File: src/rtl/lsu_mem_stage.sv
// lsu_mem_stage: RV32I MEM-stage load/store unit driving a req/gnt/rvalid data bus.
// Define LSU_MISALIGN_TRAP_EN to fault misaligned accesses instead of forcing alignment.
module lsu_mem_stage #(
    parameter int DATA_WIDTH = 32
) (
    input  logic                  clk,
    input  logic                  rst_n,
    input  logic                  ex_valid_i,
    input  logic                  ex_mem_read_i,
    input  logic                  ex_mem_write_i,
    input  logic [2:0]            ex_funct3_i,
    input  logic [DATA_WIDTH-1:0] ex_addr_i,
    input  logic [DATA_WIDTH-1:0] ex_store_data_i,
    input  logic                  flush_i,
    output logic                  stall_o,
    output logic                  done_o,
    output logic                  err_o,
    output logic [DATA_WIDTH-1:0] load_data_o,
    output logic                  dmem_req_o,
    output logic                  dmem_we_o,
    output logic [DATA_WIDTH-1:0] dmem_addr_o,
    output logic [3:0]            dmem_be_o,
    output logic [DATA_WIDTH-1:0] dmem_wdata_o,
    input  logic                  dmem_gnt_i,
    input  logic                  dmem_rvalid_i,
    input  logic [DATA_WIDTH-1:0] dmem_rdata_i
);

    localparam logic [2:0] FUNCT3_LB  = 3'b000;
    localparam logic [2:0] FUNCT3_LH  = 3'b001;
    localparam logic [2:0] FUNCT3_LBU = 3'b100;
    localparam logic [2:0] FUNCT3_LHU = 3'b101;

    typedef enum logic [1:0] {
        IDLE,
        REQ,
        WAIT,
        DONE
    } state_e;

    state_e                state_q, state_d;
    logic                  kill_q, kill_d;
    logic                  is_load_q;
    logic [2:0]            funct3_q;
    logic [1:0]            off_q;
    logic                  req_q, we_q, done_q, err_q;
    logic                  done_d, err_d;
    logic [DATA_WIDTH-1:0] addr_q, wdata_q, ldata_q;
    logic [3:0]            be_q;

    logic                  accept;
    logic                  illegal;
    logic                  fault;
    logic [1:0]            size;
    logic [1:0]            off_eff;
    logic [3:0]            be_d;
    logic [DATA_WIDTH-1:0] wdata_d;
    logic [15:0]           shifted;
    logic [DATA_WIDTH-1:0] ldata_d;

    assign accept = (state_q == IDLE) && ex_valid_i && (ex_mem_read_i || ex_mem_write_i) && !flush_i;

    // funct3[1:0] encodes access size for both loads and stores (0=byte, 1=half, 2=word).
    always_comb begin
        illegal = 1'b0;
        if (ex_mem_read_i && ex_mem_write_i) begin
            illegal = 1'b1;
        end else if (ex_mem_read_i) begin
            illegal = (ex_funct3_i[1:0] == 2'b11);
        end else begin
            illegal = (ex_funct3_i >= 3'b011);
        end
        size = ex_funct3_i[1:0];
        case (size)
            2'b00:   off_eff = ex_addr_i[1:0];
            2'b01:   off_eff = {ex_addr_i[1], 1'b0};
            default: off_eff = 2'b00;
        endcase
    end

`ifdef LSU_MISALIGN_TRAP_EN
    logic misalign;

    always_comb begin
        case (size)
            2'b01:   misalign = ex_addr_i[0];
            2'b10:   misalign = |ex_addr_i[1:0];
            default: misalign = 1'b0;
        endcase
    end

    assign fault = illegal | misalign;
`else
    assign fault = illegal;
`endif

    always_comb begin
        case (size)
            2'b00: begin
                be_d    = 4'b0001 << off_eff;
                wdata_d = {(DATA_WIDTH/8){ex_store_data_i[7:0]}};
            end
            2'b01: begin
                be_d    = off_eff[1] ? 4'b1100 : 4'b0011;
                wdata_d = {(DATA_WIDTH/16){ex_store_data_i[15:0]}};
            end
            default: begin
                be_d    = 4'b1111;
                wdata_d = ex_store_data_i;
            end
        endcase
    end

    always_comb begin
        shifted = 16'(dmem_rdata_i >> {off_q, 3'b000});
        case (funct3_q)
            FUNCT3_LB:  ldata_d = {{(DATA_WIDTH-8){shifted[7]}}, shifted[7:0]};
            FUNCT3_LH:  ldata_d = {{(DATA_WIDTH-16){shifted[15]}}, shifted};
            FUNCT3_LBU: ldata_d = {{(DATA_WIDTH-8){1'b0}}, shifted[7:0]};
            FUNCT3_LHU: ldata_d = {{(DATA_WIDTH-16){1'b0}}, shifted};
            default:    ldata_d = dmem_rdata_i;
        endcase
    end

    // A grant wins over a same-cycle flush; a flush in WAIT is remembered until rvalid drains.
    always_comb begin
        state_d = state_q;
        kill_d  = kill_q;
        err_d   = 1'b0;
        case (state_q)
            IDLE: begin
                kill_d = 1'b0;
                if (accept) begin
                    state_d = fault ? DONE : REQ;
                    err_d   = fault;
                end
            end
            REQ: begin
                if (dmem_gnt_i) begin
                    state_d = is_load_q ? WAIT : DONE;
                end else if (flush_i) begin
                    state_d = IDLE;
                end
            end
            WAIT: begin
                if (flush_i) begin
                    kill_d = 1'b1;
                end
                if (dmem_rvalid_i) begin
                    state_d = (kill_q || flush_i) ? IDLE : DONE;
                    kill_d  = 1'b0;
                end
            end
            default: state_d = IDLE;
        endcase
        done_d = (state_d == DONE);
    end

    always_ff @(posedge clk or negedge rst_n) begin
        if (!rst_n) begin
            state_q   <= IDLE;
            kill_q    <= 1'b0;
            is_load_q <= 1'b0;
            funct3_q  <= '0;
            off_q     <= '0;
            req_q     <= 1'b0;
            we_q      <= 1'b0;
            done_q    <= 1'b0;
            err_q     <= 1'b0;
            addr_q    <= '0;
            wdata_q   <= '0;
            be_q      <= '0;
            ldata_q   <= '0;
        end else begin
            state_q <= state_d;
            kill_q  <= kill_d;
            req_q   <= (state_d == REQ);
            done_q  <= done_d;
            err_q   <= err_d;
            if (accept && !fault) begin
                is_load_q <= ex_mem_read_i;
                funct3_q  <= ex_funct3_i;
                off_q     <= off_eff;
                we_q      <= ex_mem_write_i;
                addr_q    <= {ex_addr_i[DATA_WIDTH-1:2], 2'b00};
                be_q      <= be_d;
                wdata_q   <= wdata_d;
            end
            if ((state_q == WAIT) && dmem_rvalid_i && !kill_q && !flush_i) begin
                ldata_q <= ldata_d;
            end
        end
    end

    assign stall_o      = accept || (state_q == REQ) || (state_q == WAIT);
    assign done_o       = done_q;
    assign err_o        = err_q;
    assign load_data_o  = ldata_q;
    assign dmem_req_o   = req_q;
    assign dmem_we_o    = we_q;
    assign dmem_addr_o  = addr_q;
    assign dmem_be_o    = be_q;
    assign dmem_wdata_o = wdata_q;

endmodule
File: config.mk
export PLATFORM = asap7
export DESIGN_NAME = lsu_mem_stage
export DESIGN_NICKNAME = d
export VERILOG_FILES = /design/src/rtl/lsu_mem_stage.sv
export SDC_FILE = /design/constraint.sdc
export NUM_CORES = 1
export LEC_CHECK = 0
export BUFFER_PORTS_ARGS = -buffer_cell BUFx2_ASAP7_75t_R
export CORE_MARGIN = 2.5
export CORE_UTILIZATION = 25
export CORNER = TC
export CTS_CLUSTER_DIAMETER = 30
export DETAILED_ROUTE_END_ITERATION = 12
export SLEW_MARGIN = 15
export SYNTH_ARGS = -nofsm -noshare
export SYNTH_HDL_FRONTEND = slang
export SYNTH_SLANG_ARGS = --single-unit
File: constraint.sdc
# times in ps, capacitances in fF
create_clock -name clk -period 390 [get_ports clk]
set_input_delay 78 -clock clk [delete_from_list [all_inputs] [get_ports clk]]
set_output_delay 78 -clock clk [all_outputs]
set_load 5 [all_outputs]
==> results.yml, run 1 <==
outcome:
  outcome: "finished clean"
setup_path:
  reg2reg_depth: 5
  worst_setup_path_start_kind: "flop"
  crit_required_ps: 312
  crit_fanout: 16
  critPathArrivalTime_ps: 279
  end_kind: "output port"
  r2r_setup_slack_ps: 71
  crit_type: "reg2out"
placement:
  gp_congestion: 0.548
  place_area_um2: 112
  place_ws_ps: 42.7
  numPortBuffers: 209
  place_hpwl_um: 2250
timing:
  setup_violations: 0
  finalCritPeriodShare_pct: 91.4
  relSlewSlack_pct: 41.2
  timing_hold_violations_final: 0
  finalSetupTns_ps: 0
  tightestPinTransition_ps: 188
  fin_skew_ps: 7.21
  timing.hold.ws_ps: 13.4
  final.setup.worst_slack_ps: 33.4
  rsz0062_at_grt: "no"
  fin_crit_ps: 357
  fmax_ghz: 2.80
  slew_viol_final: 0
routing:
  avgRoutedWirePerCell_um: 2.56
  drtPass1Iterations: 4
  wl_m2_um: 985
  finalWirelength_um: 2910
  wl_m4_um: 454
  via_count: 7408
  m3_length_um: 1280
  drc_errors: 0
  ant_nets: 0
  viasPerCell: 6.53
  first_iter_violations: 204
power:
  leakagePower_nw: 79.0
  power_density_nw_per_um2: 16100
  total_power_mw: 1.83
  irDropWorstVdd_v: 0.00304
synthesis:
  synth_top_cell_by_area: "DFFASRHQNx1"
  yosysMostFrequentCell: "INVx1"
  ys_warn_count: 1
  synth_async_sr_flop_share_pct: 100
  ys_top_cells_by_area: "DFFASRHQNx1 (47%), AO21x1 (9.0%), INVx1 (6.9%)"
  syn_area_um2: 90.2
  syn_avg_cell_area_um2: 0.130
  synthFlopType: "DFFASRHQNx1"
  synth_seq_area_share_pct: 46.7
  yosysTopAreaCellShare_pct: 46.7
  synth.distinct_cells: 29
  ys_ff_latch: 111
  synthTopCellsByCount: "INVx1 (143), DFFASRHQNx1 (111), AO21x1 (93)"
  synthCells: 691
worst_hold_path:
  hold_class: "in2async"
clock_tree:
  holdBufCountCts: 0
  cts_sinks: 111
  cts_made_buffers: 9
  cts_setup_buffers: 0
  clk_latency_ps: 74
  htreeDepth: 3
  clk_pin_slew_ps: 34
  tritoncts: "done"
  clk_path_buf_depth: 2
  root_buffer: "BUFx4"
  cts_resized: 0
grt:
  grtUsageTotal_pct: 5.98
  grt_pass1_wl_um: 4220
  overflow: 0
  grt_pass1_vias: 6861
  grt_start_max_net_pins: 112
layout:
  antenna_cells: 0
  nNetsFinal: 1099
  syn_to_final_growth_pct: 26.5
  layout-drive-gt1-share_pct: 37.1
  stdcell_area_um2: 114
floorplanning:
  design.die.area_um2: 576
  ios: 212
  row_count: 69
  die_w_um: 24.0
  fp.dieH_um: 24.0
  start_util_pct: 25.6
  core_area_um2: 352
run:
  drv_cap: 0
[logic make-up (layout without fill, tap and decap cells)]
| kind of cell | Yosys count | after routing | share of synthesized area (%) |
|---|---|---|---|
| AO/OA/AOI/OAI | 197 | 197 | 22.9 |
| flip-flops | 111 | 111 | 46.7 |
| buffers and inverters | 193 | 388 | 11.6 |
| other | 2 | 113 | 0.0970 |
| AND/OR/NAND/NOR | 188 | 188 | 18.7 |
[layer usage]
layer	track usage (%)	up-vias
M2	11.3	4054
M1	-	2732
M5	2.76	2
M4	4.60	126
M7	0	-
M6	0	2
M3	10.9	492
[placed cells by master (no fill, tap or decap), types with 2 or more instances in the layout]
| cell | instances |
|---|---|
| AND2x2 | 39 |
| AND2x4 | 2 |
| AND3x1 | 58 |
| AO21x1 | 93 |
| AO221x1 | 2 |
| AOI21x1 | 19 |
| AOI22x1 | 16 |
| BUFx2 | 208 |
| BUFx3 | 15 |
| BUFx4 | 9 |
| BUFx6f | 3 |
| DFFASRHQNx1 | 111 |
| INVx1 | 143 |
| INVx3 | 3 |
| INVx6 | 2 |
| NAND2x1 | 27 |
| NOR2x1 | 7 |
| OA211x2 | 39 |
| OA21x2 | 24 |
| OR2x2 | 18 |
| OR3x1 | 34 |
| TIEHIx1 | 111 |
| TIELOx1 | 2 |
[metrics by stage]
step,cells,utilization [%]
6_report,1135,32.4
5_1_grt,1135,32.4
4_1_cts,1134,32.3
3_5_place_dp,1118,31.8
3_3_place_gp,1118,31.8
2_1_floorplan,802,-
[where the power goes]
group	internal, mW	switching (mW)	total [mW]
combinational	0.404	0.616	1.02
clock	0.0527	0.128	0.180
sequential	0.555	0.0773	0.633
[critical path, stage by stage, from the launching register on]
cell and delay [ps]:
DFFASRHQNx1 83, AND5x2 55, OR3x1 38, BUFx2 29
[sequential cells by signal (all words and copies together) (netlist names)]
name and count:
dmem_addr_o 30, dmem_be_o 4, dmem_req_o 1, dmem_wdata_o 32
dmem_we_o 1, done_o 1, err_o 1, funct3_q 3
is_load_q 1, kill_q 1, load_data_o 32, off_q 2
state_q 2
[final timing paths]
path | startpoint | to
setup / recovery | state_q[0] | stall_o
hold / removal | rst_n | load_data_o[2]
setup reg to reg | off_q[0] | load_data_o[26]
hold reg to reg | dmem_wdata_o[21] | dmem_wdata_o[21]
max in group asynchronous | rst_n | dmem_addr_o[4]
min in group clk | ex_addr_i[2] | dmem_addr_o[2]
[layout make-up]
| cell class | instances | area (µm²) |
|---|---|---|
| clock buffer | 9 | 0.919 |
| timing repair buffer | 228 | 17.6 |
| inverter | 144 | 6.31 |
| fill | 1800 | 238 |
| tap | 138 | 4.02 |
| clock inverter | 7 | 0.685 |
| multi-input combinational | 385 | 37.5 |
| tie | 113 | 4.94 |
| sequential | 111 | 42.1 |
Note: power is estimated with default switching activity, not from simulation.
==> run 2, diff against run 1 <==
BUFFER_PORTS_ARGS = -buffer_cell BUFx4_ASAP7_75t_R   (was -buffer_cell BUFx2_ASAP7_75t_R)
GPL_TIMING_DRIVEN = 0   (was default)
SKIP_CTS_REPAIR_TIMING = 1   (was default)
==> results.yml, run 2 (synthesized netlist as in run 1, its figures left out) <==
routing:
  first_iter_violations: 144
  via_count: 7489
  avgRoutedWirePerCell_um: 2.59
  finalWirelength_um: 3030
  drc_errors: 0
  viasPerCell: 6.40
  ant_nets: 0
  drtPass1Iterations: 4
timing:
  setup_violations: 0
  finalCritPeriodShare_pct: 96.3
  fmax_ghz: 2.66
  tightestPinTransition_ps: 110
  timing.hold.ws_ps: 14.1
  timing_hold_violations_final: 0
  fin_crit_ps: 376
  finalSetupTns_ps: 0
  slew_viol_final: 0
  fin_skew_ps: 5.66
  relSlewSlack_pct: 65.7
setup_path:
  slowest_delay_ps: 74
  r2r_setup_slack_ps: 82
  crit_required_ps: 312
  timing.rr.start: "state_q[0]"
  crit_type: "reg2out"
  end_kind: "output port"
  path_cells: "AND5x2, BUFx2, OR3x1, BUFx4"
  startpoint: "state_q[0]"
  crit_fanout: 10
  slowest_stage: "DFFASRHQNx1"
  critPathArrivalTime_ps: 298
  reg2reg_depth: 8
  worst_setup_path_start_kind: "flop"
  r2r-end: "load_data_o[30]"
grt:
  grtUsageTotal_pct: 6.22
  grt_start_max_net_pins: 47
  grt_pass1_wl_um: 4380
  overflow: 0
  grt_pass1_vias: 6868
placement:
  place_hpwl_um: 2450
  gp_congestion: 0.558
  numPortBuffers: 209
power:
  net-switching-power_mw: 0.817
  clock_power_share_pct: 9.6
  power_density_nw_per_um2: 16000
  power_frac_comb_pct: 58.5
  p_seq_share_pct: 31.9
  leakagePower_nw: 95.1
  switching_share_pct: 41.4
  total_power_mw: 1.97
  irDropWorstVdd_v: 0.00284
  p_int_mw: 1.16
layout:
  layout-drive-gt1-share_pct: 39.2
  mostFrequentLayoutCells: "BUFx4 (218), INVx1 (143), DFFASRHQNx1 (111), TIEHIx1 (111), AO21x1 (93)"
  mostFrequentLayoutCell: "BUFx4"
  syn_to_final_growth_pct: 36.8
  nNetsFinal: 1134
  antenna_cells: 0
clock_tree:
  tritoncts: "done"
  htreeDepth: 3
  clk_latency_ps: 71
  cts_made_buffers: 9
  clk_path_buf_depth: 2
  clk_pin_slew_ps: 31
  cts_sinks: 111
  root_buffer: "BUFx4"
floorplanning:
  fp.dieH_um: 24.0
  core_area_um2: 352
  die_w_um: 24.0
  start_util_pct: 25.6
  ios: 212
  design.die.area_um2: 576
  row_count: 69
outcome:
  outcome: "finished clean"
worst_hold_path:
  hold_class: "in2async"
run:
  drv_cap: 0
[run 2: changes by cell type in the layout (fill, tap and decap cells not counted), moves of 2 or more]
cell     previous run  this run
BUFx4               9       218
INVx6               2         0
BUFx2             208        42
INVx3               3         1
BUFx12f             0         2
BUFx3              15         8
[run 2: worst max-delay path: cells and delay by family (launching register included)]
family	cells	cell delay, ps
simple gates	2	79
buf+inv	2	72
flops	1	74
[run 2: how the worst max path moves through the flow]
stage	endpoint	slack, ps
floorplan	stall_o	95
CTS	stall_o	0.9
global placement	stall_o	35
detailed placement	stall_o	34
global route	stall_o	-1
finish	stall_o	14
[run 2: power groups by stage]
| stage | clock (mW) | sequential, mW | combinational, mW |
|---|---|---|---|
| finish | 0.190 | 0.630 | 1.16 |
| global route | 0.205 | 0.640 | 1.21 |
| CTS | 0.196 | 0.633 | 1.17 |
| detailed placement | 0 | 0.645 | 1.16 |
| global placement | 0 | 0.644 | 1.16 |
| floorplan | 0 | 0.633 | 0.765 |
[run 2: layer usage]
metal / vias to the layer above / global-route usage, % / routed length, µm
M7: - / 0 / 0
M6: 0 / 0 / 0
M2: 4044 / 12.3 / 1060
M4: 120 / 4.61 / 474
M1: 2802 / - / -
M5: 8 / 2.69 / 192
M3: 515 / 11.2 / 1310
[run 2: final cells by class]
cell class | instances | area [µm²]
buffer | 49 | 4.17
clock buffer | 13 | 1.47
clock inverter | 3 | 0.481
fill | 1803 | 229
inverter | 144 | 6.31
multi-input combinational | 385 | 37.5
sequential | 111 | 42.1
tap | 138 | 4.02
tie | 113 | 4.94
timing repair buffer | 214 | 22.4
[run 2: metrics by stage]
step / cells / worst slack, ps / cell area, µm² / utilization, %
6_report: 1170 / 14.2 / 123 / 35.0
5_1_grt: 1170 / -1.37 / 123 / 35.0
4_1_cts: 1167 / 0.855 / 123 / 35.0
3_5_place_dp: 1151 / 33.8 / 121 / 34.4
3_3_place_gp: 1149 / 34.6 / 120 / 34.2
2_1_floorplan: 802 / 95.1 / 95.0 / -
==> run 3, diff against run 2 <==
ABC_AREA = 1   (was default)
==> results.yml, run 3 <==
outcome:
  outcome: "finished clean"
timing:
  fin_crit_ps: 370
  slew_viol_final: 0
  fin_skew_ps: 6.65
  fmax_ghz: 2.70
  relSlewSlack_pct: 65.6
  tightestPinTransition_ps: 110
  finalSetupTns_ps: 0
  timing_hold_violations_final: 0
  finalCritPeriodShare_pct: 94.9
  setup_violations: 0
  rsz0062_at_grt: "no"
power:
  switching_share_pct: 46.4
  power_frac_comb_pct: 59.9
  leakagePower_nw: 96.2
  total_power_mw: 2.17
  net-switching-power_mw: 1.01
  irDropWorstVdd_v: 0.00355
  power_density_nw_per_um2: 16400
  p_seq_share_pct: 31.5
  p_int_mw: 1.16
  clock_power_share_pct: 8.7
setup_path:
  path_cells: "AND3x1, NAND2x1, INVx1, OR3x1, BUFx4"
  end_kind: "output port"
  slowest_stage: "DFFASRHQNx1"
  critical_path.top_delay_family: "simple AND/OR/NAND/NOR gates"
  worst_setup_path_start_kind: "flop"
  slowest_delay_ps: 82
  crit_required_ps: 312
  critPathArrivalTime_ps: 292
  path_buf_inv: 2
  crit_fanout: 5
  crit_type: "reg2out"
placement:
  gp_congestion: 0.551
  place_hpwl_um: 2500
  numPortBuffers: 208
grt:
  grt_start_max_net_pins: 49
  grt_pass1_vias: 7191
  grtUsageTotal_pct: 5.96
  overflow: 0
  grt_pass1_wl_um: 4470
layout:
  mostFrequentLayoutCell: "BUFx4"
  syn_to_final_growth_pct: 33.7
  nNetsFinal: 1196
  antenna_cells: 0
  final_util_pct: 34.3
  layout-drive-gt1-share_pct: 30.1
  mostFrequentLayoutCells: "BUFx4 (217), INVx1 (155), DFFASRHQNx1 (111), TIEHIx1 (111), NAND2x1 (108)"
synthesis:
  ys_warn_count: 1
  synth_async_sr_flop_share_pct: 100
  synthTopCellsByCount: "INVx1 (155), DFFASRHQNx1 (111), NAND2x1 (108)"
  synth_seq_area_share_pct: 42.6
  yosysTopAreaCellShare_pct: 42.6
  syn_area_um2: 98.8
  synth.distinct_cells: 28
  syn_avg_cell_area_um2: 0.130
  synthFlopType: "DFFASRHQNx1"
  synth_top_cell_by_area: "DFFASRHQNx1"
  ys_top_cells_by_area: "DFFASRHQNx1 (43%), OAI21x1 (12%), NAND2x1 (9.6%)"
  yosysMostFrequentCell: "INVx1"
  synthCells: 757
  ys_ff_latch: 111
clock_tree:
  cts_sinks: 111
  root_buffer: "BUFx4"
  clk_latency_ps: 73
  clk_pin_slew_ps: 35
  cts_made_buffers: 9
  clk_path_buf_depth: 2
  tritoncts: "done"
  htreeDepth: 3
run:
  drv_cap: 0
floorplanning:
  row_count: 72
  design.die.area_um2: 619
  core_area_um2: 385
  start_util_pct: 25.6
  die_w_um: 24.9
  fp.dieH_um: 24.9
  ios: 212
routing:
  viasPerCell: 5.95
  ant_nets: 0
  first_iter_violations: 76
  drtPass1Iterations: 4
  via_count: 7363
  avgRoutedWirePerCell_um: 2.41
  finalWirelength_um: 2980
  drc_errors: 0
worst_hold_path:
  hold_class: "in2async"
## run 3: cell count changes in the layout (fill, tap and decap cells not counted), sizes merged, moves of 39 or more
cell	previous run	this run
OAI21	0	105
NAND2	27	110
AO21	93	17
NOR2	7	60
AND3	58	13
AOI21	19	59
OA211	39	0
## run 3: worst register-to-register path, stage delays in order (launching register included)
cell and delay, ps:
DFFASRHQNx1 82, INVx2 23, NOR2x1 21, NAND3x1 44, AOI21x1 49, BUFx4f 41, AOI21x1 18
## run 3: power by group through the flow
| stage | registers, mW | clock network, mW | logic, mW |
|---|---|---|---|
| 2_1_floorplan | 0.680 | 0 | 0.897 |
| 3_3_place_gp | 0.695 | 0 | 1.31 |
| 3_5_place_dp | 0.695 | 0 | 1.32 |
| 4_1_cts | 0.684 | 0.196 | 1.32 |
| 5_1_grt | 0.695 | 0.206 | 1.37 |
| 6_report | 0.682 | 0.188 | 1.30 |
## run 3: final cells by class
class | instances | area, µm²
clock inverter | 6 | 1.04
sequential | 111 | 42.1
inverter | 161 | 7.17
timing repair buffer | 210 | 22.1
multi-input combinational | 441 | 45.3
tap | 144 | 4.20
tie | 113 | 4.94
clock buffer | 10 | 1.09
buffer | 42 | 4.17
fill | 1921 | 253
## run 3: final timing paths
check / start / end / slack, ps / depth (start not counted)
worst max-delay path: state_q[0] / stall_o / 20 / 5
worst min-delay path: rst_n / load_data_o[30] / 8 / 1
worst max register to register: state_q[0] / load_data_o[27] / 93 / 6
worst min register to register: dmem_addr_o[17] / dmem_addr_o[17] / 54 / 1
max in group asynchronous: rst_n / dmem_wdata_o[24] / 291 / 2
min in group clk: ex_addr_i[24] / dmem_addr_o[24] / 25 / 3
## run 3: metrics by stage
stage | setup WS (ps) | hold WS (ps) | instances | area, µm²
after floorplan | 126 | 54.8 | 868 | 104
after global placement | 72.6 | 56.2 | 1220 | 129
after detailed placement | 72.7 | 56.6 | 1222 | 130
after CTS | 10.6 | 2.11 | 1238 | 132
after global routing | 0.570 | 0.218 | 1238 | 132
final | 19.7 | 8.26 | 1238 | 132
## run 3: layer usage
metal	part of all wire [%]	wire length (µm)	global-route usage, %	vias up
M4	14	425	4.31	116
M6	0	0	0	0
M5	6.7	199	2.74	0
M7	0	0	0	-
M2	36	1060	11.9	3996
M3	43	1300	10.6	384
M1	-	-	-	2867
## run 3: cell families after synthesis
logic type	count (synthesis)	share of synthesized area [%]
other	2	0.0886
flip-flops	111	42.6
buffers and inverters	203	11.5
AO/OA/AOI/OAI	208	24.5
AND/OR/NAND/NOR	233	21.3
